`src/rtl/axil_arbiter_2to1_if.sv`:
```
// -----------------------------------------------------------------------------
// axil_arbiter_2to1_if
// AXI-Lite signal bundle: AW, W, B, AR and R channels.
//
// Parameters
//   ADDR_WIDTH : AWADDR / ARADDR width
//   DATA_WIDTH : WDATA / RDATA width. WSTRB is DATA_WIDTH/8 bits wide.
//
// Modports
//   master : the side that issues transactions. It drives the address, write
//            data and the B/R READY signals, and receives the responses.
//   slave  : the side that accepts transactions. It drives the A/W READY
//            signals and the B/R responses.
// -----------------------------------------------------------------------------
interface axil_arbiter_2to1_if #(
    parameter int ADDR_WIDTH = 32,
    parameter int DATA_WIDTH = 32
);
    logic [ADDR_WIDTH-1:0]   AWADDR;
    logic                    AWVALID;
    logic                    AWREADY;
    logic [DATA_WIDTH-1:0]   WDATA;
    logic [DATA_WIDTH/8-1:0] WSTRB;
    logic                    WVALID;
    logic                    WREADY;
    logic [1:0]              BRESP;
    logic                    BVALID;
    logic                    BREADY;
    logic [ADDR_WIDTH-1:0]   ARADDR;
    logic                    ARVALID;
    logic                    ARREADY;
    logic [DATA_WIDTH-1:0]   RDATA;
    logic [1:0]              RRESP;
    logic                    RVALID;
    logic                    RREADY;

    modport master (
        output AWADDR, AWVALID, input AWREADY,
        output WDATA, WSTRB, WVALID, input WREADY,
        input BRESP, BVALID, output BREADY,
        output ARADDR, ARVALID, input ARREADY,
        input RDATA, RRESP, RVALID, output RREADY
    );

    modport slave (
        input AWADDR, AWVALID, output AWREADY,
        input WDATA, WSTRB, WVALID, output WREADY,
        output BRESP, BVALID, input BREADY,
        input ARADDR, ARVALID, output ARREADY,
        output RDATA, RRESP, RVALID, input RREADY
    );
endinterface

```
`src/rtl/axil_arbiter_2to1.sv`:
```
// -----------------------------------------------------------------------------
// axil_arbiter_2to1
// Two-requester AXI-Lite arbiter in front of a single AXI-Lite master port,
// which connects to the APB bridge. Only one transaction, read or write, is in
// flight at any time. When a transaction is granted, the granted port's
// channels are forwarded combinationally. The other port sees all of its
// READY and VALID outputs held low.
//
// Ports
//   ACLK    : clock. All logic runs on the rising edge.
//   ARESETn : asynchronous, active-low reset.
//   s0, s1  : requester ports (slave modport of axil_arbiter_2to1_if).
//   m       : shared master port (master modport of axil_arbiter_2to1_if).
//
// Build option
//   AXIL_ARB_ROUND_ROBIN_EN : when this macro is defined, simultaneous requests
//                             alternate between the ports using a last-grant
//                             pointer. When it is undefined, port 0 always wins.
// -----------------------------------------------------------------------------
module axil_arbiter_2to1 #(
    parameter int ADDR_WIDTH = 32,
    parameter int DATA_WIDTH = 32
) (
    input  logic                  ACLK,
    input  logic                  ARESETn,
    axil_arbiter_2to1_if.slave    s0,
    axil_arbiter_2to1_if.slave    s1,
    axil_arbiter_2to1_if.master   m
);

    typedef enum logic [2:0] {
        IDLE  = 3'd0,
        WADDR = 3'd1,
        WRESP = 3'd2,
        RADDR = 3'd3,
        RRESP = 3'd4
    } state_t;

    state_t state_reg;
    logic   gnt_reg;
    logic   aw_done_reg;
    logic   w_done_reg;
`ifdef AXIL_ARB_ROUND_ROBIN_EN
    logic   last_gnt_reg;
`endif

    // ---------------------------------------------------------------------
    // Request decode and grant selection (only used in IDLE)
    // ---------------------------------------------------------------------
    logic wr_req0, wr_req1, req0, req1;
    logic pick_gnt, pick_wr;

    assign wr_req0 = s0.AWVALID & s0.WVALID;
    assign wr_req1 = s1.AWVALID & s1.WVALID;
    assign req0    = wr_req0 | s0.ARVALID;
    assign req1    = wr_req1 | s1.ARVALID;

`ifdef AXIL_ARB_ROUND_ROBIN_EN
    // On a tie, favour the port that was not granted last time.
    assign pick_gnt = (req0 & req1) ? ~last_gnt_reg : req1;
`else
    assign pick_gnt = ~req0;
`endif
    // A pending write on the chosen port takes precedence over its read.
    assign pick_wr = pick_gnt ? wr_req1 : wr_req0;

    // ---------------------------------------------------------------------
    // Forwarding windows
    // ---------------------------------------------------------------------
    logic in_waddr, in_wresp, in_raddr, in_rresp;
    logic fwd_aw, fwd_w;
    logic sel0, sel1;

    assign in_waddr = (state_reg == WADDR);
    assign in_wresp = (state_reg == WRESP);
    assign in_raddr = (state_reg == RADDR);
    assign in_rresp = (state_reg == RRESP);
    // After its own handshake, each write channel stays masked until the
    // other write channel completes.
    assign fwd_aw   = in_waddr & ~aw_done_reg;
    assign fwd_w    = in_waddr & ~w_done_reg;
    assign sel0     = ~gnt_reg;
    assign sel1     = gnt_reg;

    // Granted-port request signals
    logic [ADDR_WIDTH-1:0]   g_awaddr, g_araddr;
    logic [DATA_WIDTH-1:0]   g_wdata;
    logic [DATA_WIDTH/8-1:0] g_wstrb;
    logic                    g_awvalid, g_wvalid, g_arvalid, g_bready, g_rready;

    assign g_awaddr  = gnt_reg ? s1.AWADDR  : s0.AWADDR;
    assign g_awvalid = gnt_reg ? s1.AWVALID : s0.AWVALID;
    assign g_wdata   = gnt_reg ? s1.WDATA   : s0.WDATA;
    assign g_wstrb   = gnt_reg ? s1.WSTRB   : s0.WSTRB;
    assign g_wvalid  = gnt_reg ? s1.WVALID  : s0.WVALID;
    assign g_bready  = gnt_reg ? s1.BREADY  : s0.BREADY;
    assign g_araddr  = gnt_reg ? s1.ARADDR  : s0.ARADDR;
    assign g_arvalid = gnt_reg ? s1.ARVALID : s0.ARVALID;
    assign g_rready  = gnt_reg ? s1.RREADY  : s0.RREADY;

    // ---------------------------------------------------------------------
    // Master-side outputs
    // ---------------------------------------------------------------------
    assign m.AWVALID = fwd_aw & g_awvalid;
    assign m.AWADDR  = fwd_aw ? g_awaddr : '0;
    assign m.WVALID  = fwd_w & g_wvalid;
    assign m.WDATA   = fwd_w ? g_wdata : '0;
    assign m.WSTRB   = fwd_w ? g_wstrb : '0;
    assign m.BREADY  = in_wresp & g_bready;
    assign m.ARVALID = in_raddr & g_arvalid;
    assign m.ARADDR  = in_raddr ? g_araddr : '0;
    assign m.RREADY  = in_rresp & g_rready;

    // ---------------------------------------------------------------------
    // Requester-side outputs. The non-granted port sees zeros.
    // ---------------------------------------------------------------------
    assign s0.AWREADY = sel0 & fwd_aw & m.AWREADY;
    assign s0.WREADY  = sel0 & fwd_w & m.WREADY;
    assign s0.BVALID  = sel0 & in_wresp & m.BVALID;
    assign s0.BRESP   = (sel0 & in_wresp) ? m.BRESP : 2'b00;
    assign s0.ARREADY = sel0 & in_raddr & m.ARREADY;
    assign s0.RVALID  = sel0 & in_rresp & m.RVALID;
    assign s0.RRESP   = (sel0 & in_rresp) ? m.RRESP : 2'b00;
    assign s0.RDATA   = (sel0 & in_rresp) ? m.RDATA : '0;

    assign s1.AWREADY = sel1 & fwd_aw & m.AWREADY;
    assign s1.WREADY  = sel1 & fwd_w & m.WREADY;
    assign s1.BVALID  = sel1 & in_wresp & m.BVALID;
    assign s1.BRESP   = (sel1 & in_wresp) ? m.BRESP : 2'b00;
    assign s1.ARREADY = sel1 & in_raddr & m.ARREADY;
    assign s1.RVALID  = sel1 & in_rresp & m.RVALID;
    assign s1.RRESP   = (sel1 & in_rresp) ? m.RRESP : 2'b00;
    assign s1.RDATA   = (sel1 & in_rresp) ? m.RDATA : '0;

    // ---------------------------------------------------------------------
    // Handshakes on the master port
    // ---------------------------------------------------------------------
    logic aw_hs, w_hs, b_hs, ar_hs, r_hs;
    logic aw_done_next, w_done_next;

    assign aw_hs = m.AWVALID & m.AWREADY;
    assign w_hs  = m.WVALID & m.WREADY;
    assign b_hs  = in_wresp & m.BVALID & m.BREADY;
    assign ar_hs = m.ARVALID & m.ARREADY;
    assign r_hs  = in_rresp & m.RVALID & m.RREADY;

    assign aw_done_next = aw_done_reg | aw_hs;
    assign w_done_next  = w_done_reg | w_hs;

    // ---------------------------------------------------------------------
    // Arbitration FSM. Each completion returns to IDLE, so a new grant is
    // always separated from the previous transaction by at least one cycle.
    // ---------------------------------------------------------------------
    always_ff @(posedge ACLK or negedge ARESETn) begin
        if (!ARESETn) begin
            state_reg   <= IDLE;
            gnt_reg     <= 1'b0;
            aw_done_reg <= 1'b0;
            w_done_reg  <= 1'b0;
`ifdef AXIL_ARB_ROUND_ROBIN_EN
            last_gnt_reg <= 1'b1;
`endif
        end else begin
            case (state_reg)
                IDLE: begin
                    if (req0 | req1) begin
                        gnt_reg     <= pick_gnt;
                        aw_done_reg <= 1'b0;
                        w_done_reg  <= 1'b0;
                        state_reg   <= pick_wr ? WADDR : RADDR;
`ifdef AXIL_ARB_ROUND_ROBIN_EN
                        last_gnt_reg <= pick_gnt;
`endif
                    end
                end
                WADDR: begin
                    if (aw_done_next && w_done_next) begin
                        aw_done_reg <= 1'b0;
                        w_done_reg  <= 1'b0;
                        state_reg   <= WRESP;
                    end else begin
                        aw_done_reg <= aw_done_next;
                        w_done_reg  <= w_done_next;
                    end
                end
                WRESP: begin
                    if (b_hs) begin
                        state_reg <= IDLE;
                    end
                end
                RADDR: begin
                    if (ar_hs) begin
                        state_reg <= RRESP;
                    end
                end
                RRESP: begin
                    if (r_hs) begin
                        state_reg <= IDLE;
                    end
                end
                default: begin
                    state_reg <= IDLE;
                end
            endcase
        end
    end

endmodule

```
`src/flat_wrapper.sv`:
```
// flat-port wrapper written by rule: the top's interface ports become plain ports
module axil_arbiter_2to1_flat 
#(
    parameter int ADDR_WIDTH = 32,
    parameter int DATA_WIDTH = 32
)
  (ACLK, ARESETn, s0_AWADDR, s0_AWVALID, s0_AWREADY, s0_WDATA, s0_WSTRB, s0_WVALID, s0_WREADY, s0_BRESP, s0_BVALID, s0_BREADY, s0_ARADDR, s0_ARVALID, s0_ARREADY, s0_RDATA, s0_RRESP, s0_RVALID, s0_RREADY, s1_AWADDR, s1_AWVALID, s1_AWREADY, s1_WDATA, s1_WSTRB, s1_WVALID, s1_WREADY, s1_BRESP, s1_BVALID, s1_BREADY, s1_ARADDR, s1_ARVALID, s1_ARREADY, s1_RDATA, s1_RRESP, s1_RVALID, s1_RREADY, m_AWADDR, m_AWVALID, m_AWREADY, m_WDATA, m_WSTRB, m_WVALID, m_WREADY, m_BRESP, m_BVALID, m_BREADY, m_ARADDR, m_ARVALID, m_ARREADY, m_RDATA, m_RRESP, m_RVALID, m_RREADY);
  axil_arbiter_2to1_if #(.ADDR_WIDTH(ADDR_WIDTH), .DATA_WIDTH(DATA_WIDTH)) s0_i ();
  axil_arbiter_2to1_if #(.ADDR_WIDTH(ADDR_WIDTH), .DATA_WIDTH(DATA_WIDTH)) s1_i ();
  axil_arbiter_2to1_if #(.ADDR_WIDTH(ADDR_WIDTH), .DATA_WIDTH(DATA_WIDTH)) m_i ();
  input  logic ACLK;
  input  logic ARESETn;
  input wire logic [$bits(s0_i.AWADDR)-1:0] s0_AWADDR;
  input wire logic [$bits(s0_i.AWVALID)-1:0] s0_AWVALID;
  output wire logic [$bits(s0_i.AWREADY)-1:0] s0_AWREADY;
  input wire logic [$bits(s0_i.WDATA)-1:0] s0_WDATA;
  input wire logic [$bits(s0_i.WSTRB)-1:0] s0_WSTRB;
  input wire logic [$bits(s0_i.WVALID)-1:0] s0_WVALID;
  output wire logic [$bits(s0_i.WREADY)-1:0] s0_WREADY;
  output wire logic [$bits(s0_i.BRESP)-1:0] s0_BRESP;
  output wire logic [$bits(s0_i.BVALID)-1:0] s0_BVALID;
  input wire logic [$bits(s0_i.BREADY)-1:0] s0_BREADY;
  input wire logic [$bits(s0_i.ARADDR)-1:0] s0_ARADDR;
  input wire logic [$bits(s0_i.ARVALID)-1:0] s0_ARVALID;
  output wire logic [$bits(s0_i.ARREADY)-1:0] s0_ARREADY;
  output wire logic [$bits(s0_i.RDATA)-1:0] s0_RDATA;
  output wire logic [$bits(s0_i.RRESP)-1:0] s0_RRESP;
  output wire logic [$bits(s0_i.RVALID)-1:0] s0_RVALID;
  input wire logic [$bits(s0_i.RREADY)-1:0] s0_RREADY;
  input wire logic [$bits(s1_i.AWADDR)-1:0] s1_AWADDR;
  input wire logic [$bits(s1_i.AWVALID)-1:0] s1_AWVALID;
  output wire logic [$bits(s1_i.AWREADY)-1:0] s1_AWREADY;
  input wire logic [$bits(s1_i.WDATA)-1:0] s1_WDATA;
  input wire logic [$bits(s1_i.WSTRB)-1:0] s1_WSTRB;
  input wire logic [$bits(s1_i.WVALID)-1:0] s1_WVALID;
  output wire logic [$bits(s1_i.WREADY)-1:0] s1_WREADY;
  output wire logic [$bits(s1_i.BRESP)-1:0] s1_BRESP;
  output wire logic [$bits(s1_i.BVALID)-1:0] s1_BVALID;
  input wire logic [$bits(s1_i.BREADY)-1:0] s1_BREADY;
  input wire logic [$bits(s1_i.ARADDR)-1:0] s1_ARADDR;
  input wire logic [$bits(s1_i.ARVALID)-1:0] s1_ARVALID;
  output wire logic [$bits(s1_i.ARREADY)-1:0] s1_ARREADY;
  output wire logic [$bits(s1_i.RDATA)-1:0] s1_RDATA;
  output wire logic [$bits(s1_i.RRESP)-1:0] s1_RRESP;
  output wire logic [$bits(s1_i.RVALID)-1:0] s1_RVALID;
  input wire logic [$bits(s1_i.RREADY)-1:0] s1_RREADY;
  output wire logic [$bits(m_i.AWADDR)-1:0] m_AWADDR;
  output wire logic [$bits(m_i.AWVALID)-1:0] m_AWVALID;
  input wire logic [$bits(m_i.AWREADY)-1:0] m_AWREADY;
  output wire logic [$bits(m_i.WDATA)-1:0] m_WDATA;
  output wire logic [$bits(m_i.WSTRB)-1:0] m_WSTRB;
  output wire logic [$bits(m_i.WVALID)-1:0] m_WVALID;
  input wire logic [$bits(m_i.WREADY)-1:0] m_WREADY;
  input wire logic [$bits(m_i.BRESP)-1:0] m_BRESP;
  input wire logic [$bits(m_i.BVALID)-1:0] m_BVALID;
  output wire logic [$bits(m_i.BREADY)-1:0] m_BREADY;
  output wire logic [$bits(m_i.ARADDR)-1:0] m_ARADDR;
  output wire logic [$bits(m_i.ARVALID)-1:0] m_ARVALID;
  input wire logic [$bits(m_i.ARREADY)-1:0] m_ARREADY;
  input wire logic [$bits(m_i.RDATA)-1:0] m_RDATA;
  input wire logic [$bits(m_i.RRESP)-1:0] m_RRESP;
  input wire logic [$bits(m_i.RVALID)-1:0] m_RVALID;
  output wire logic [$bits(m_i.RREADY)-1:0] m_RREADY;
  assign s0_i.AWADDR = s0_AWADDR;
  assign s0_i.AWVALID = s0_AWVALID;
  assign s0_AWREADY = s0_i.AWREADY;
  assign s0_i.WDATA = s0_WDATA;
  assign s0_i.WSTRB = s0_WSTRB;
  assign s0_i.WVALID = s0_WVALID;
  assign s0_WREADY = s0_i.WREADY;
  assign s0_BRESP = s0_i.BRESP;
  assign s0_BVALID = s0_i.BVALID;
  assign s0_i.BREADY = s0_BREADY;
  assign s0_i.ARADDR = s0_ARADDR;
  assign s0_i.ARVALID = s0_ARVALID;
  assign s0_ARREADY = s0_i.ARREADY;
  assign s0_RDATA = s0_i.RDATA;
  assign s0_RRESP = s0_i.RRESP;
  assign s0_RVALID = s0_i.RVALID;
  assign s0_i.RREADY = s0_RREADY;
  assign s1_i.AWADDR = s1_AWADDR;
  assign s1_i.AWVALID = s1_AWVALID;
  assign s1_AWREADY = s1_i.AWREADY;
  assign s1_i.WDATA = s1_WDATA;
  assign s1_i.WSTRB = s1_WSTRB;
  assign s1_i.WVALID = s1_WVALID;
  assign s1_WREADY = s1_i.WREADY;
  assign s1_BRESP = s1_i.BRESP;
  assign s1_BVALID = s1_i.BVALID;
  assign s1_i.BREADY = s1_BREADY;
  assign s1_i.ARADDR = s1_ARADDR;
  assign s1_i.ARVALID = s1_ARVALID;
  assign s1_ARREADY = s1_i.ARREADY;
  assign s1_RDATA = s1_i.RDATA;
  assign s1_RRESP = s1_i.RRESP;
  assign s1_RVALID = s1_i.RVALID;
  assign s1_i.RREADY = s1_RREADY;
  assign m_AWADDR = m_i.AWADDR;
  assign m_AWVALID = m_i.AWVALID;
  assign m_i.AWREADY = m_AWREADY;
  assign m_WDATA = m_i.WDATA;
  assign m_WSTRB = m_i.WSTRB;
  assign m_WVALID = m_i.WVALID;
  assign m_i.WREADY = m_WREADY;
  assign m_i.BRESP = m_BRESP;
  assign m_i.BVALID = m_BVALID;
  assign m_BREADY = m_i.BREADY;
  assign m_ARADDR = m_i.ARADDR;
  assign m_ARVALID = m_i.ARVALID;
  assign m_i.ARREADY = m_ARREADY;
  assign m_i.RDATA = m_RDATA;
  assign m_i.RRESP = m_RRESP;
  assign m_i.RVALID = m_RVALID;
  assign m_RREADY = m_i.RREADY;
  axil_arbiter_2to1 #(.ADDR_WIDTH(ADDR_WIDTH), .DATA_WIDTH(DATA_WIDTH)) u_core (.ACLK(ACLK), .ARESETn(ARESETn), .s0(s0_i), .s1(s1_i), .m(m_i));
endmodule
```
`config.mk`:
```
export PLATFORM = asap7
export DESIGN_NAME = axil_arbiter_2to1_flat
export DESIGN_NICKNAME = d
export VERILOG_FILES = /design/src/rtl/axil_arbiter_2to1_if.sv /design/src/rtl/axil_arbiter_2to1.sv /design/src/flat_wrapper.sv
export SDC_FILE = /design/constraint.sdc
export NUM_CORES = 1
export LEC_CHECK = 0
export BUFFER_PORTS_ARGS = -buffer_cell BUFx2_ASAP7_75t_R
export CORE_AREA = 1.2 1.2 14 14.2
export CORNER = WC
export DETAILED_ROUTE_END_ITERATION = 7
export DIE_AREA = 0 0 15.2 15.4
export PLACE_DENSITY = 0.76
export SETUP_SLACK_MARGIN = 40.0
export SLEW_MARGIN = 20
export SYNTH_ARGS = -nofsm -noshare
export SYNTH_HDL_FRONTEND = slang
export SYNTH_SLANG_ARGS = --single-unit
```
`constraint.sdc`:
```
# times in ps, capacitances in fF
create_clock -name ACLK -period 595 [get_ports ACLK]
set_clock_uncertainty 10 [all_clocks]
set_input_delay 178.5 -clock ACLK [delete_from_list [all_inputs] [get_ports ACLK]]
set_output_delay 178.5 -clock ACLK [all_outputs]
set_load 10 [all_outputs]
```
`asap7_excerpts/config.mk`:
```
# From asap7/config.mk (excerpt)
# The design's config.mk overrides what is set with ?=.
export DONT_USE_CELLS          = *x1p*_ASAP7* *xp*_ASAP7*
export DONT_USE_CELLS          += SDF* ICG*
export IO_PLACER_H             ?= M4
export IO_PLACER_V             ?= M5
export MIN_ROUTING_LAYER       ?= M2
export MIN_CLK_ROUTING_LAYER   ?= M4
export MAX_ROUTING_LAYER       ?= M7
```
`asap7_excerpts/tech.lef`:
```
# From asap7/lef/asap7_tech_1x_201209.lef (excerpt)
LAYER M2
  TYPE ROUTING ;
  DIRECTION HORIZONTAL ;
  WIDTH 0.018 ;
  PITCH 0.045 0.036 ;
END M2
LAYER M3
  TYPE ROUTING ;
  DIRECTION VERTICAL ;
  PITCH 0.036 ;
  WIDTH 0.018 ;
END M3
LAYER M4
  TYPE ROUTING ;
  DIRECTION HORIZONTAL ;
  PITCH 0.048 ;
  WIDTH 0.024 ;
END M4
LAYER M5
  TYPE ROUTING ;
  DIRECTION VERTICAL ;
  PITCH 0.048 ;
  WIDTH 0.024 ;
END M5
LAYER M6
  TYPE ROUTING ;
  DIRECTION HORIZONTAL ;
  PITCH 0.064 ;
  WIDTH 0.032 ;
END M6
LAYER M7
  TYPE ROUTING ;
  DIRECTION VERTICAL ;
  PITCH 0.064 ;
  WIDTH 0.032 ;
  TYPE ROUTING ;
  DIRECTION VERTICAL ;
END M7
# From asap7/lef/asap7sc7p5t_28_R_1x_220121a.lef (excerpt)
SITE asap7sc7p5t
  CLASS CORE ;
  SIZE 0.054 BY 0.270 ;
END asap7sc7p5t
```
`asap7_excerpts/setRC.tcl`:
```
# From asap7/setRC.tcl (excerpt)
# Resistance in kohm and capacitance in fF, per um of wire. Final timing uses extracted values instead.
set_layer_rc -layer M2 -resistance 4.62311E-02 -capacitance 1.84542E-01
set_layer_rc -layer M3 -resistance 3.63251E-02 -capacitance 1.53955E-01
set_layer_rc -layer M4 -resistance 2.03083E-02 -capacitance 1.89434E-01
set_layer_rc -layer M5 -resistance 1.93005E-02 -capacitance 1.71593E-01
set_layer_rc -layer M6 -resistance 1.18619E-02 -capacitance 1.76146E-01
set_layer_rc -layer M7 -resistance 1.25311E-02 -capacitance 1.47030E-01
set_wire_rc -signal -resistance 3.23151E-02 -capacitance 1.73323E-01
set_wire_rc -clock -resistance 5.13971E-02 -capacitance 1.44549E-01
```
`asap7_excerpts/cells.lib`:
```
/* Parts of the Liberty data used for synthesis and timing (excerpt, values as in the source).
   Cells: for some kinds of gate, the type with the most total area after synthesis (run 1). Some
   cells of the worst setup path after layout (run 1) are included. Delay tables are given for some
   arcs of that path, cut to the rows and columns near its slews and loads. All files have the units
   and conditions of the first. Everything else is left out. */
/* asap7/lib/NLDM/asap7sc7p5t_AO_RVT_SS_nldm_211120.lib.gz */
library (asap7sc7p5t_AO_RVT_SS_nldm_211120) {
  delay_model : table_lookup;
  capacitive_load_unit (1,ff);
  leakage_power_unit : "1pW";
  time_unit : "1ps";
  voltage_unit : "1V";
  nom_temperature : 100;
  nom_voltage : 0.63;
  operating_conditions (PVT_0P63V_100C) {
    process : 1;
    temperature : 100;
    voltage : 0.63;
  }
  cell (AO21x1_ASAP7_75t_R) {
    area : 0.08748;
    leakage_power () {
      value : 1595.57;
    }
    pin (Y) {
      direction : output;
      function : "(A1 * A2) + (B)";
      max_capacitance : 46.08;
    }
    pin (A1) {
      direction : input;
      capacitance : 0.514506;
    }
    pin (A2) {
      direction : input;
      capacitance : 0.528252;
    }
    pin (B) {
      direction : input;
      capacitance : 0.529141;
    }
  }
}
/* asap7/lib/NLDM/asap7sc7p5t_INVBUF_RVT_SS_nldm_220122.lib.gz */
library (asap7sc7p5t_INVBUF_RVT_SS_nldm_211120) {
  lu_table_template (delay_template_7x7_x1) {
    variable_1 : input_net_transition;
    variable_2 : total_output_net_capacitance;
  }
  cell (BUFx12f_ASAP7_75t_R) {
    area : 0.26244;
    pin (Y) {
      direction : output;
      function : "A";
      max_capacitance : 368.64;
      timing () {
        related_pin : "A";
        timing_sense : positive_unate;
        timing_type : combinational;
        cell_rise (delay_template_7x7_x1) {
          index_1 ("20, 40, 80, 160");
          index_2 ("11.52, 23.04");
          values ( \
            "30.3715, 37.3318", \
            "36.8993, 43.8158", \
            "46.1799, 53.2984", \
            "59.3618, 66.6964" \
          );
        }
      }
    }
    pin (A) {
      direction : input;
      capacitance : 2.17579;
    }
  }
  cell (BUFx2_ASAP7_75t_R) {
    area : 0.0729;
    leakage_power () {
      value : 1885.9;
    }
    pin (Y) {
      direction : output;
      function : "A";
      max_capacitance : 92.16;
    }
    pin (A) {
      direction : input;
      capacitance : 0.5065;
    }
  }
  cell (BUFx3_ASAP7_75t_R) {
    area : 0.08748;
    pin (Y) {
      direction : output;
      function : "A";
      max_capacitance : 92.16;
      timing () {
        related_pin : "A";
        timing_sense : positive_unate;
        timing_type : combinational;
        cell_rise (delay_template_7x7_x1) {
          index_1 ("40, 80");
          index_2 ("1.44, 2.88");
          values ( \
            "33.8486, 37.6256", \
            "43.5504, 47.4832" \
          );
        }
      }
    }
    pin (A) {
      direction : input;
      capacitance : 0.587707;
    }
  }
  cell (BUFx6f_ASAP7_75t_R) {
    area : 0.1458;
    pin (Y) {
      direction : output;
      function : "A";
      max_capacitance : 184.32;
      timing () {
        related_pin : "A";
        timing_sense : positive_unate;
        timing_type : combinational;
        cell_rise (delay_template_7x7_x1) {
          index_1 ("20, 40");
          index_2 ("5.76, 11.52");
          values ( \
            "29.8465, 36.5101", \
            "36.4116, 43.1712" \
          );
        }
      }
    }
    pin (A) {
      direction : input;
      capacitance : 1.11924;
    }
  }
}
/* asap7/lib/NLDM/asap7sc7p5t_SEQ_RVT_SS_nldm_220123.lib */
library (asap7sc7p5t_SEQ_RVT_SS_nldm_220123) {
  lu_table_template (delay_template_7x7) {
    variable_1 : input_net_transition;
    variable_2 : total_output_net_capacitance;
  }
  cell (DFFASRHQNx1_ASAP7_75t_R) {
    area : 0.37908;
    leakage_power () {
      value : 4004.39;
    }
    pin (QN) {
      direction : output;
      function : "IQN";
      max_capacitance : 46.08;
      timing () {
        related_pin : "CLK";
        timing_sense : non_unate;
        timing_type : rising_edge;
        cell_rise (delay_template_7x7) {
          index_1 ("10, 20, 40");
          index_2 ("2.88, 5.76");
          values ( \
            "98.8772, 121.191", \
            "102.605, 124.919", \
            "109.524, 131.846" \
          );
        }
      }
    }
    pin (CLK) {
      direction : input;
      capacitance : 0.433982;
    }
    pin (D) {
      direction : input;
      capacitance : 0.527811;
    }
    pin (RESETN) {
      direction : input;
      capacitance : 0.704025;
    }
    pin (SETN) {
      direction : input;
      capacitance : 1.02641;
    }
    ff (IQN,IQNN) {
      clear : "!SETN";
      clocked_on : "CLK";
      next_state : "!D";
      preset : "!RESETN";
    }
  }
}
/* asap7/lib/NLDM/asap7sc7p5t_SIMPLE_RVT_SS_nldm_211120.lib.gz */
library (asap7sc7p5t_SIMPLE_RVT_SS_nldm_211120) {
  lu_table_template (delay_template_7x7_x1) {
    variable_1 : input_net_transition;
    variable_2 : total_output_net_capacitance;
  }
  cell (AND2x2_ASAP7_75t_R) {
    area : 0.08748;
    leakage_power () {
      value : 2258.46;
    }
    pin (Y) {
      direction : output;
      function : "(A * B)";
      max_capacitance : 92.16;
    }
    pin (A) {
      direction : input;
      capacitance : 0.447496;
    }
    pin (B) {
      direction : input;
      capacitance : 0.490388;
    }
  }
  cell (AND3x1_ASAP7_75t_R) {
    area : 0.08748;
    pin (Y) {
      direction : output;
      function : "(A * B * C)";
      max_capacitance : 46.08;
      timing () {
        related_pin : "C";
        timing_sense : positive_unate;
        timing_type : combinational;
        cell_rise (delay_template_7x7_x1) {
          index_1 ("20, 40");
          index_2 ("1.44, 2.88");
          values ( \
            "43.3285, 53.571", \
            "47.1267, 57.3482" \
          );
        }
      }
    }
    pin (A) {
      direction : input;
      capacitance : 0.548668;
    }
    pin (B) {
      direction : input;
      capacitance : 0.511133;
    }
    pin (C) {
      direction : input;
      capacitance : 0.510343;
    }
  }
  cell (AND3x4_ASAP7_75t_R) {
    area : 0.20412;
    pin (Y) {
      direction : output;
      function : "(A * B * C)";
      max_capacitance : 184.32;
      timing () {
        related_pin : "A";
        timing_sense : positive_unate;
        timing_type : combinational;
        cell_rise (delay_template_7x7_x1) {
          index_1 ("20, 40, 80");
          index_2 ("11.52, 23.04, 46.08");
          values ( \
            "58.257, 77.8982, 115.414", \
            "64.6785, 84.1528, 121.75", \
            "74.8186, 94.5297, 132.172" \
          );
        }
      }
    }
    pin (A) {
      direction : input;
      capacitance : 0.929651;
    }
    pin (B) {
      direction : input;
      capacitance : 0.88764;
    }
    pin (C) {
      direction : input;
      capacitance : 0.919501;
    }
  }
}
```
# Word level (Yosys, flattened, before mapping)
# Cells that the tools add are included.
# totals
output_inout_bits	187
ff_bits	6
input_bits	253
# op_classes
eq_ne	9
n_reduce_logical	6
bitwise	45
muxes	32
# op_table
cell	count
32-bit two-way mux	8
1-bit AND	36
3-bit two-way mux	5
3-bit case mux with 5 select lines	1
2-bit two-way mux	5
1-bit two-way mux	9
4-bit two-way mux	2
2-bit != test, second input constant	4
3-bit by 2-bit == test with 1-bit output, second input constant	2
1-bit OR	5
5-bit AND reduction	1
1-bit NOT	4
1-bit case mux with 2 select lines	2
2-bit AND reduction	2
3-bit by 1-bit == test with 1-bit output, second input constant	1
3-bit == test, second input constant	1
3-bit logical NOT	1
2-bit by 1-bit != test with 1-bit output, second input constant	1
2-bit nonzero test	1
1-bit logical AND	1

# Logic depth before layout (Yosys ltp)
# Gate-level depths: netlist (run 1).
# depth
word_depth	8
depth_mapped	7
depth_no_buf	6

# Least setup slack after synthesis (run 1)
# Ideal clock, no wire load.
# synth_path
path_kind	register to output
startpoint	register u_core.state_reg[2]
endpoint	output port s0_RDATA[0]
stages_incl_launch_ff	6
n_path_buf	2
required_ps	406.5
setup_slack_ps	22.7
arrival_time_ps	383.8
cell_sequence	DFFASRHQNx1 INVx1 AND3x1 BUFx2 BUFx2 AND3x1
# synth_via
elab_chain_cells	3
# synth_rtl
item	line_no	rtl
start, declared	axil_arbiter_2to1.sv:39	state_t state_reg;
start signal, assigned	axil_arbiter_2to1.sv:170	state_reg <= pick_wr ? WADDR : RADDR;
3-bit == test	axil_arbiter_2to1.sv:77	assign in_rresp = (state_reg == RRESP);
1-bit AND	axil_arbiter_2to1.sv:124	assign s0.RDATA = (sel0 & in_rresp) ? m.RDATA : '0;
32-bit two-way mux	axil_arbiter_2to1.sv:124	
end, declared	flat_wrapper.sv:26	output wire logic [$bits(s0_i.RDATA)-1:0] s0_RDATA;
# No other way between the ends.

# Worst setup path in the final report (run 1)
# layout_path
startpoint	register u_core.state_reg[1]
endpoint	output port s0_RDATA[13]
# Same word-level chain as after synthesis.

# Cells and area after synthesis (run 1), for the excerpt's cell types
# synth_cells_by_type
lib_cell	count	total_area_um2
AND2x2	213	18.633
AO21x1	111	9.710
AND3x1	84	7.348
BUFx2	47	3.426
DFFASRHQNx1	6	2.274
BUFx3	4	0.350
BUFx6f	1	0.146
other types (16)	34	3.237
all cells	500	45.125

# Worst setup path after layout (run 1), arc by arc
# Loads are pin plus wire capacitance. Wire resistance can move a delay away from a plain table lookup.
# layout_path_start
path_kind	register to output
launch_clock_arrival_ps	64.1
# layout_path_arcs
lib_cell	pins	edge_in_out	input_wire_delay_ps	input_slew_ps	load_cap_fF	cell_delay_ps	out_arrival_ps
DFFASRHQNx1	CLK to QN	rise to rise	0.0	17.3	3.29	104.6	168.7
BUFx3	A to Y	rise to rise	0.5	69.0	2.54	43.7	213.0
AND3x4	A to Y	rise to rise	0.4	20.6	12.00	58.6	272.0
BUFx12f	A to Y	rise to rise	2.1	56.0	13.02	41.0	315.1
AND3x1	C to Y	rise to rise	0.8	24.8	1.70	46.0	361.9
BUFx6f	A to Y	rise to rise	0.3	34.0	10.33	39.1	401.3
# layout_path_end
arrival_time_ps	402.6
required_ps	406.5
setup_slack_ps	3.9

==> impl_results.md, run 1 <==
- Summed instance area of the synthesized netlist: 45.1 um^2
- Vias in the first global route: between 6000 and 7000
- M2 Routed Length: 772 um
- CTS tree: done
- Average routed wire per standard cell: 2.57 um
- Layout area overhead: 122%
- Detail Route M4 WL: 537 um
- GRT overflow: 0
- Insertion delay of the later-clocked pin in the worst-skew pair: 64 ps
- Final critical-path required period: roughly 590 ps
- Classification of the worst-slack hold path: input pin to async pin
- R2R setup slack: 157 ps
- Start-to-end type of the worst setup path: register to output port
- Static Leakage: 2140 nW
- Number of pins with negative max-slew slack in the final report: 0
- Capturing point of the worst reg2reg path: u_core.state_reg[0]
- Slowest cell on the critical path: DFFASRHQNx1_ASAP7_75t_R
- Reg clk slew, reported paths: 18 ps
- CTS root buffer: BUFx4_ASAP7_75t_R
- Setup-failing EPs final: 0
- Post-detailed-route via-to-cell ratio: 6.60
- Placeable Area: 162 um^2
- Power density cells: 9730 nW/um^2
- Top library cells by usage in the layout, fill and taps aside: BUFx2_ASAP7_75t_R, AND2x2_ASAP7_75t_R, BUFx6f_ASAP7_75t_R
- Worst max-slew margin expressed relative to the limit: 78.4%
- Peak Freq: 1.69 GHz
- Total routing usage reported by global routing: 12.2%
- Via count: 6906
- Area fraction in compound gates after synthesis: 24.0%
- Height of the die: approximately 15 um
- Nets: 1208
- Flops & latches, synth: 6
- Util after Layout: roughly three fifths
- Run status: completed
- Maximum number of pins on one net before global-route repair: 25
- Total clock buffers created by CTS: 3
- CTS max path bufs: 2
- Starting DRT DRC Count: 110
- Kind of end point of the critical path: output port
- Count of filler cells inserted in the layout: 724
- Per-instance average area after synthesis: 0.0903 um^2
- Arrival time of data at the critical path endpoint: about 400 ps
- Count of endpoints failing hold in the final timing report: 0
- Dominant combinational cell family by area after synthesis: simple AND/OR/NAND/NOR gates
- Reg-to-reg startpoint: u_core.gnt_reg
- Number of diodes: 0
- Proportion of layout cells with a drive suffix above 1: 77.4%
- Max Fanout on Critical Path: 19
- Most common library cell in the layout ignoring fill and taps: BUFx2_ASAP7_75t_R
- Share of the synthesized netlist area taken by xor and xnor gates: 0%
- Total Wirelength: 2690 um
- Detailed Routing Iterations Pass 1: 3
- Port-buffer cells: approximately 440
- Max-cap violations: 0
- FP Rows: 47
- Buffer and inverter count on the worst path: 3
- Final design area excluding fillers: 100 um^2
- Post-DP HPWL: 1950 um
- Worst Reg2Reg Path Length in Cells: 9
- Total die area: 234 um^2
- Initial Util: 27.9%
- Cells along the critical path: BUFx3 -> AND3x4 -> BUFx12f -> AND3x1 -> BUFx6f
- Horizontal die dimension: approximately 15 um
- Worst VDD drop: 2630 uV
- Post-synthesis simple-gate area fraction: 61.5%
- Final period util: 99.4%
- Slew at the pin closest to its max-slew limit: about 69 ps
- Total of warnings raised by yosys: 1
- Level count of the clock H-tree: 1
- Worst stage delay on the critical path: between 100 and 150 ps
- Global placer's final weighted congestion: ~0.59
- Antenna Violating Nets Remaining: 0
- Portion of the post-synthesis area used by sequential elements: just over 5%
- Adder-cell share of the synthesized area: 0%
- Boundary pin count: 440
- Number of library cell types mapped by synthesis: 23
- Instance count of the mapped netlist: 500
- Wire length on M3: 1140 um
- Cell area after placement: 79.6 um^2
- Worst Path Required: 407 ps
- Gate family responsible for the most delay along the worst path: buffers and inverters
- Setup repair after global routing missed its margin: true
- Clock tree sinks: 6
- Global-route wire length before repair: around 3600 um
- Max FFs per register: 3
- Critical path launch point type: register
- DRC violations left: 0
cell type report:
class	instances	area, um^2	area share, %
timing repair buffer	497	53.5	53.4
multi-input combinational	434	40.7	40.6
clock buffer	3	0.306	0.305
sequential	6	2.27	2.27
inverter	7	0.423	0.422
tap	94	2.74	2.73
tie	6	0.262	0.262
synth_stat cells, drive strengths merged:
library cell | n | share of area [%]
NAND3 | 1 | 0.36
AO32 | 2 | 0.52
TIEHI | 1 | 0.097
AND4 | 4 | 0.94
NAND2 | 3 | 0.58
NOR2 | 1 | 0.19
OA21 | 2 | 0.45
INV | 7 | 0.71
AND3 | 84 | 16
AOI22 | 1 | 0.32
AND2 | 215 | 42
OA22 | 2 | 0.65
AO21 | 111 | 22
DFFASRHQN | 6 | 5.0
OR4 | 1 | 0.23
AOI21 | 2 | 0.52
OR3 | 5 | 0.97
BUF | 52 | 8.7
per-stage QoR:
stage / setup slack (ps) / instances / setup TNS (ps) / total power (W) / hold WS [ps]
2_1_floorplan: 22.7 / 505 / 0 / 0.000622 / 93.6
3_3_place_gp: 28.5 / 1020 / 0 / 0.000765 / 103
5_1_grt: -4.71 / 1047 / -38.1 / 0.00100 / 101
6_report: 3.85 / 1047 / 0 / 0.000975 / 100
4_1_cts: 10.2 / 1043 / 0 / 0.000934 / 100
3_5_place_dp: 26.9 / 1020 / 0 / 0.000766 / 105
worst max path at each step:
stage	startpoint	endpoint	slack [ps]	cells past startpoint
after CTS	u_core.gnt_reg	m_BREADY	10	7
after global placement	u_core.gnt_reg	m_AWADDR[12]	28	6
after global routing	u_core.gnt_reg	m_WDATA[13]	-5	7
final	u_core.state_reg[1]	s0_RDATA[13]	4	5
after detailed placement	u_core.gnt_reg	m_AWADDR[12]	27	6
after floorplan	u_core.state_reg[2]	s0_RDATA[0]	23	5
layer usage:
metal	GRT usage [%]	vias up	share of wire (%)
M6	0	4	0.037
M1	-	2567	-
M7	0	-	0
M2	22.7	3322	29
M3	21.9	756	42
M5	6.32	14	8.7
M4	9.44	243	20
power by group:
group / switching [W] / internal (W)
Sequential: 0.00000309 / 0.0000143
Combinational: 0.000517 / 0.000428
Clock: 0.00000334 / 0.00000703
Total: 0.000524 / 0.000449
logic make-up (layout without fill, tap and decap cells):
| group | count (synthesis) | count (layout) |
|---|---|---|
| compound gates | 120 | 120 |
| other cells | 1 | 6 |
| flops | 6 | 6 |
| simple gates | 314 | 314 |
| buf+inv | 59 | 507 |
what timing repair did:
action,CTS,global route
gates resized for setup,477,169
pin swaps,0,41
hold buffers,0,0
setup buffers,11,1
setup endpoints to repair,187,187
gates cloned,9,3
No activity file was read; power rests on OpenSTA's default activity.
==> inputs of run 2 (changes only) <==
--- a/config.mk
+++ b/config.mk
@@ -6,11 +6,11 @@
 export NUM_CORES = 1
 export LEC_CHECK = 0
 export BUFFER_PORTS_ARGS = -buffer_cell BUFx2_ASAP7_75t_R
-export CORE_AREA = 1.2 1.2 14 14.2
+export CORE_AREA = 1 1 14.1 14.3
 export CORNER = WC
 export DETAILED_ROUTE_END_ITERATION = 7
-export DIE_AREA = 0 0 15.2 15.4
-export PLACE_DENSITY = 0.76
+export DIE_AREA = 0 0 15.1 15.3
+export PLACE_DENSITY = 0.74
 export SETUP_SLACK_MARGIN = 40.0
 export SLEW_MARGIN = 20
 export SYNTH_ARGS = -nofsm -noshare
==> run 2 against run 1 <==
The flow now finishes with violations (setup timing). Non-clock buffer count is 11 lower. Fmax fell by 1.6%. Via count down 2.9%. Clock power about the same. Combinational power increased by 8%. Worst hold slack gained 0.23 ps. Final area increased by 3.1%. Critical path depth rose by 1. Cell count shrank 0.76%. Clock-buffer cell count did not move. Wire length is 6.5% lower. Die area is 1.3% lower. Critical path type unchanged. Largest power group unchanged.
==> impl_results.md, run 2 (synthesis results as in run 1) <==
- Level count of the clock H-tree: 1 (unchanged)
- Minimum setup slack in the final design: -5.50 ps (was 3.85 ps)
- DRC violations left: 0 (unchanged)
- Total routing usage reported by global routing: 12.2% (about the same)
- Starting DRT DRC Count: 160 (was 110)
- Gate family responsible for the most delay along the worst path: buffers and inverters (unchanged)
- Setup repair after global routing missed its margin: true (unchanged)
- Worst max-slew margin expressed relative to the limit: 73.2% (was 78.4%)
- Port-buffer cells: 439 (unchanged)
- Arrival time of data at the critical path endpoint: 412 ps (was 403 ps)
- Kind of end point of the critical path: output port (unchanged)
- Max Fanout on Critical Path: 32 (was 19)
- Final design area excluding fillers: 103 um^2 (was 100 um^2)
- Detail Route M4 WL: 471 um (was 537 um)
- Layout area overhead: 129% (was 122%)
- M2 Routed Length: 742 um (was 772 um)
- Detailed Routing Iterations Pass 1: 4 (was 3)
- Worst VDD drop: 2400 uV (was 2630 uV)
- Cell area after placement: 79.2 um^2 (was 79.6 um^2)
- Nets: 1198 (was 1208)
- Count of endpoints failing hold in the final timing report: 0 (unchanged)
- Static Leakage: 2240 nW (was 2140 nW)
- Max-cap violations: 0 (unchanged)
- R2R setup slack: 138 ps (was 157 ps)
- Final period util: 101% (was 99.4%)
- Total Wirelength: 2520 um (was 2690 um)
- Boundary pin count: 440 (unchanged)
- Capturing point of the worst reg2reg path: u_core.state_reg[0] (unchanged)
- Critical path launch point type: register (unchanged)
- FP Rows: 48 (was 47)
- Average routed wire per standard cell: 2.42 um (was 2.57 um)
- Buffer and inverter count on the worst path: 3 (unchanged)
- Reg-to-reg startpoint: u_core.gnt_reg (unchanged)
- Minimum hold slack: 100 ps (about the same)
- Global-route wire length before repair: 3570 um (was 3590 um)
- Total clock buffers created by CTS: 3 (unchanged)
- Slew at the pin closest to its max-slew limit: 85.8 ps (was 69.0 ps)
- Height of the die: 15.3 um (was 15.4 um)
- Slowest cell on the critical path: DFFASRHQNx1_ASAP7_75t_R (unchanged)
- Peak Freq: 1.67 GHz (was 1.69 GHz)
- Reg clk slew, reported paths: 18 ps (about the same)
- Setup-failing EPs final: 23 (was 0)
- Insertion delay of the later-clocked pin in the worst-skew pair: 65 ps (was 64 ps)
- Number of diodes: 0 (unchanged)
- Horizontal die dimension: 15.1 um (was 15.2 um)
- Proportion of layout cells with a drive suffix above 1: 76.7% (was 77.4%)
- Setup TNS: -31.5 ps (was 0 ps)
- Antenna Violating Nets Remaining: 0 (unchanged)
- Post-detailed-route via-to-cell ratio: 6.45 (was 6.60)
- Clock tree sinks: 6 (unchanged)
- Global placer's final weighted congestion: 0.641 (was 0.589)
- Classification of the worst-slack hold path: input pin to async pin (unchanged)
- Most common library cell in the layout ignoring fill and taps: BUFx2_ASAP7_75t_R (unchanged)
- Run status: finished with violations (was completed)
- Placeable Area: 169 um^2 (was 162 um^2)
- Cell count after placement: 1014 (was 1020)
- Worst Path Required: 407 ps (about the same)
- Post-DP HPWL: 1860 um (was 1950 um)
- Final critical-path required period: 600 ps (was 591 ps)
- Total die area: 231 um^2 (was 234 um^2)
- Violated checks: setup timing
- Worst stage delay on the critical path: 108 ps (was 105 ps)
- Cells along the critical path: BUFx6f -> BUFx12f -> AND2x2 -> AO21x1 -> AND2x2 -> BUFx6f (was BUFx3 -> AND3x4 -> BUFx12f -> AND3x1 -> BUFx6f)
- Start-to-end type of the worst setup path: register to output port (unchanged)
- Power density cells: 10200 nW/um^2 (was 9730 nW/um^2)
- CTS tree: done (unchanged)
- Initial Util: 26.6% (was 27.9%)
- CTS max path bufs: 2 (unchanged)
- Worst Reg2Reg Path Length in Cells: 9 (unchanged)
- Vias in the first global route: 6673 (was 6479)
- Top library cells by usage in the layout, fill and taps aside: BUFx2_ASAP7_75t_R, AND2x2_ASAP7_75t_R, BUFx6f_ASAP7_75t_R (unchanged)
- CTS root buffer: BUFx4_ASAP7_75t_R (unchanged)
- GRT overflow: 0 (unchanged)
- Wire length on M3: 1070 um (was 1140 um)
- Number of standard cells in the final layout excluding fillers: 1039 (was 1047)
- Via count: 6705 (was 6906)
- Max FFs per register: 3 (unchanged)
- Maximum number of pins on one net before global-route repair: 40 (was 25)
- Number of pins with negative max-slew slack in the final report: 0 (unchanged)
run 2: cell types whose count changed in the layout (fill, tap and decap cells not counted), moves of 3 or more:
cell                 previous run  this run
BUFx3_ASAP7_75t_R              26        33
AND2x2_ASAP7_75t_R            192       153
BUFx12f_ASAP7_75t_R            19        45
BUFx6f_ASAP7_75t_R            179       129
AND3x4_ASAP7_75t_R              7         4
AND2x4_ASAP7_75t_R             23        62
AND3x1_ASAP7_75t_R             72        76
run 2: how the worst max path moves through the flow:
stage | start | end | slack [ps] | cells after the start
after floorplan | u_core.state_reg[2] | s0_RDATA[0] | 23 | 5
after global placement | u_core.gnt_reg | m_ARADDR[30] | 25 | 6
after detailed placement | u_core.gnt_reg | m_ARADDR[16] | 21 | 6
after CTS | u_core.state_reg[2] | s1_RDATA[19] | 0.7 | 5
after global routing | u_core.state_reg[1] | s1_WREADY | -12 | 5
final | u_core.gnt_reg | m_WDATA[24] | -5 | 6
run 2: worst register-to-register path, stage delays in order (launching register included):
cell and delay, ps:
DFFASRHQNx1_ASAP7_75t_R 108, BUFx6f_ASAP7_75t_R 50, BUFx12f_ASAP7_75t_R 35, AND2x4_ASAP7_75t_R 31, AO21x1_ASAP7_75t_R 36, BUFx2_ASAP7_75t_R 30
AO21x1_ASAP7_75t_R 31, AND4x2_ASAP7_75t_R 35, NAND2x1_ASAP7_75t_R 25, OA22x2_ASAP7_75t_R 37
run 2: final cells by class:
| cell class | instances | area, um^2 |
|---|---|---|
| Timing Repair Buffer | 486 | 54.6 |
| Sequential cell | 6 | 2.27 |
| Tie cell | 6 | 0.262 |
| Multi-Input combinational cell | 434 | 42.6 |
| Tap cell | 96 | 2.80 |
| Clock buffer | 3 | 0.306 |
| Inverter | 7 | 0.408 |
| Timing Repair inverter | 1 | 0.0875 |
| Fill cell | 821 | 66.0 |
run 2: timing repair:
item                       4_1_cts  5_1_grt
resized for setup              529      119
setup endpoints to repair      187      187
setup buffers                   12        0
gates cloned                    10        0
pin swaps                       37       22
hold buffers                     0        0
run 2: where the power goes:
group          internal (W)   total, W  switching (W)
Combinational      0.000486    0.00102       0.000534
Clock            0.00000703  0.0000106     0.00000353
Sequential        0.0000143  0.0000184     0.00000409
Total              0.000507    0.00105       0.000541
run 2: metrics by stage:
step / worst slack, ps / utilization [%] / total power [W]
after floorplan: 22.7 / - / 0.000622
after global placement: 24.6 / 46.8 / 0.000755
after detailed placement: 21.4 / 46.8 / 0.000758
after CTS: 0.679 / 57.8 / 0.000971
after global routing: -11.6 / 61.0 / 0.00108
final: -5.50 / 61.0 / 0.00105
run 2: layer usage:
metal	global-route usage, %	part of all wire, %
M2	22.5	29
M3	22.6	43
M4	9.10	19
M5	6.33	9.1
M6	0	0
M7	0	0
==> inputs of run 3 (changes only) <==
--- a/config.mk
+++ b/config.mk
@@ -8,10 +8,10 @@
 export BUFFER_PORTS_ARGS = -buffer_cell BUFx2_ASAP7_75t_R
 export CORE_AREA = 1 1 14.1 14.3
 export CORNER = WC
+export CTS_BUF_LIST = BUFx2_ASAP7_75t_R
 export DETAILED_ROUTE_END_ITERATION = 7
 export DIE_AREA = 0 0 15.1 15.3
 export PLACE_DENSITY = 0.74
-export SETUP_SLACK_MARGIN = 40.0
 export SLEW_MARGIN = 20
 export SYNTH_ARGS = -nofsm -noshare
 export SYNTH_HDL_FRONTEND = slang
==> run 3 against run 2 <==
The run now ends clean. Utilization fell by 11 points. Largest power group unchanged. Critical path type unchanged. Clock-buffer cell count unchanged. Final area shrank 18%. Highest routed layer unchanged. Power decreased by 21%. Fmax is 2.6% higher. Cell count fell by 2.1%. Critical path depth stayed put. Non-clock buffer count decreased by 21. Sequential share of layout area is 0.48 points higher. Die area stayed put. Global-route usage fell by 1.5 points.
==> impl_results.md, run 3 (synthesis results as in run 1) <==
- Run status: completed (was finished with violations)
- Most common library cell in the layout ignoring fill and taps: BUFx2_ASAP7_75t_R (unchanged)
- GRT overflow: 0 (unchanged)
- Initial Util: 26.6% (unchanged)
- CTS root buffer: BUFx2_ASAP7_75t_R (was BUFx4_ASAP7_75t_R)
- Buffer and inverter count on the worst path: 3 (unchanged)
- CTS tree: done (unchanged)
- Source of the critical timing path: u_core.gnt_reg (unchanged)
- Peak Freq: 1.71 GHz (was 1.67 GHz)
- Insertion delay of the later-clocked pin in the worst-skew pair: 53 ps (was 65 ps)
- Worst VDD drop: 2400 uV (about the same)
- Hold_buf cts: 0 (unchanged)
- Gate family responsible for the most delay along the worst path: buffers and inverters (unchanged)
- Final period util: 98.4% (was 101%)
- Static Leakage: 1520 nW (was 2240 nW)
- Storage element area: 2.27 um^2 (unchanged)
- Maximum number of pins on one net before global-route repair: 59 (was 40)
- DRC violations left: 0 (unchanged)
- Cells along the critical path: BUFx3 -> BUFx16f -> AND2x2 -> AO21x1 -> AND2x2 -> BUFx6f (was BUFx6f -> BUFx12f -> AND2x2 -> AO21x1 -> AND2x2 -> BUFx6f)
- Average routed wire per standard cell: 2.19 um (was 2.42 um)
- Detailed Routing Iterations Pass 1: 4 (unchanged)
- Total routing usage reported by global routing: 10.7% (was 12.2%)
- Proportion of layout cells with a drive suffix above 1: 75.1% (was 76.7%)
- Global-route wire length before repair: 3170 um (was 3570 um)
- Starting DRT DRC Count: 86 (was 160)
- Max Fanout on Critical Path: 40 (was 32)
- Worst max-slew margin expressed relative to the limit: 72.4% (was 73.2%)
- Boundary pin count: 440 (unchanged)
- Count of endpoints failing hold in the final timing report: 0 (unchanged)
- Power density cells: 9840 nW/um^2 (was 10200 nW/um^2)
- CTS max path bufs: 2 (unchanged)
- Max FFs per register: 3 (unchanged)
- Via count: 6375 (was 6705)
- Cell repeated most along the worst path: AND2x2_ASAP7_75t_R
- Post-detailed-route via-to-cell ratio: 6.27 (was 6.45)
- Arrival time of data at the critical path endpoint: 397 ps (was 412 ps)
- Slowest cell on the critical path: DFFASRHQNx1_ASAP7_75t_R (unchanged)
- Setup repair after global routing missed its margin: true (unchanged)
- Number of diodes: 0 (unchanged)
- Placeable Area: 169 um^2 (unchanged)
- Worst stage delay on the critical path: 100 ps (was 108 ps)
- Global placer's final weighted congestion: 0.625 (was 0.641)
- Reg clk slew, reported paths: 21 ps (was 18 ps)
- Total clock buffers created by CTS: 3 (unchanged)
- Total power: 0.000835 W (was 0.00105 W)
- Total Wirelength: 2230 um (was 2520 um)
- Slew at the pin closest to its max-slew limit: 88.2 ps (was 85.8 ps)
- Worst min-delay path startpoint: u_core.w_done_reg
- Multi-input gate area in the final layout: 38.7 um^2 (was 42.6 um^2)
- Classification of the worst-slack hold path: register to register (was input pin to async pin)
- Start-to-end type of the worst setup path: register to output port (unchanged)
- Vias in the first global route: 6061 (was 6673)
- Setup TNS: 0 ps (was -31.5 ps)
- Layout area overhead: 88.1% (was 129%)
- Horizontal die dimension: 15.1 um (unchanged)
- Top library cells by usage in the layout, fill and taps aside: BUFx2_ASAP7_75t_R, AND2x2_ASAP7_75t_R, BUFx3_ASAP7_75t_R (was BUFx2_ASAP7_75t_R, AND2x2_ASAP7_75t_R, BUFx6f_ASAP7_75t_R)
- Critical path launch point type: register (unchanged)
- Level count of the clock H-tree: 1 (unchanged)
- Height of the die: 15.3 um (unchanged)
- Clock tree sinks: 6 (unchanged)
- Count of filler cells inserted in the layout: 909 (was 821)
- Total die area: 231 um^2 (unchanged)
- Setup-failing EPs final: 0 (was 23)
- Kind of end point of the critical path: output port (unchanged)
- Post-DP HPWL: 1800 um (was 1860 um)
- Reg-to-reg startpoint: u_core.gnt_reg (unchanged)
- Final critical-path required period: 585 ps (was 600 ps)
- Number of pins with negative max-slew slack in the final report: 0 (unchanged)
- FP Rows: 48 (unchanged)
- Antenna Violating Nets Remaining: 0 (unchanged)
- Worst Path Required: 407 ps (about the same)
- Nets: 1176 (was 1198)
- Max-cap violations: 0 (unchanged)
- Port-buffer cells: 439 (unchanged)
## run 3: tightest hold or removal path, delay by kind of cell, from the launching register on
| kind | cells | cell delay (ps) |
|---|---|---|
| AO/OA/AOI/OAI | 1 | 37 |
| buffers and inverters | 1 | 18 |
| flip-flops | 1 | 84 |
## run 3: cell type report
| class | instances | area share [%] |
|---|---|---|
| Timing Repair Buffer | 465 | 47.5 |
| Sequential cell | 6 | 2.68 |
| Clock buffer | 3 | 0.258 |
| Tap cell | 96 | 3.30 |
| Inverter | 7 | 0.447 |
| Tie cell | 6 | 0.309 |
| Multi-Input combinational cell | 434 | 45.5 |
## run 3: stage by stage
step / std cells / area (um^2) / util [%] / worst slack (ps) / hold WS, ps
after global routing: 1017 / 84.9 / 50.1 / -4.36 / 111
after CTS: 1013 / 81.2 / 47.9 / -5.43 / 107
after global placement: 1006 / 78.1 / 46.1 / 34.0 / 106
after floorplan: 505 / 45.3 / - / 22.7 / 93.6
after detailed placement: 1006 / 78.1 / 46.1 / 32.2 / 104
final: 1017 / 84.9 / 50.1 / 9.54 / 106
## run 3: power breakdown
group	switching, W	internal [W]
Sequential	0.00000320	0.0000143
Combinational	0.000481	0.000328
Clock	0.00000354	0.00000398
Total	0.000487	0.000346
## run 3: path summary, 6_finish.rpt
| path | depth (start not counted) | slack [ps] | to |
|---|---|---|---|
| max | 6 | 10 | m_ARADDR[1] |
| min | 2 | 106 | u_core.w_done_reg |
| max reg2reg | 9 | 121 | u_core.state_reg[0] |
| min reg2reg | 2 | 106 | u_core.w_done_reg |
| max in group asynchronous | 1 | 448 | u_core.w_done_reg |
| min in group asynchronous | 1 | 111 | u_core.gnt_reg |
## run 3: metal layers
layer | part of all wire (%) | GRT usage [%] | wire length [um] | up-vias
M6 | 0 | 0 | 0 | 0
M3 | 40 | 19.0 | 901 | 653
M4 | 20 | 8.09 | 444 | 220
M2 | 30 | 20.4 | 659 | 2999
M7 | 0 | 0 | 0 | -
M1 | - | - | - | 2503
M5 | 10 | 5.63 | 222 | 0
## run 3: repair_timing
action / CTS / global route
setup endpoints to repair: 172 / 181
pin swaps: 0 / 1
setup buffers: 2 / 3
gates resized for setup: 141 / 143
gates cloned: 2 / 1
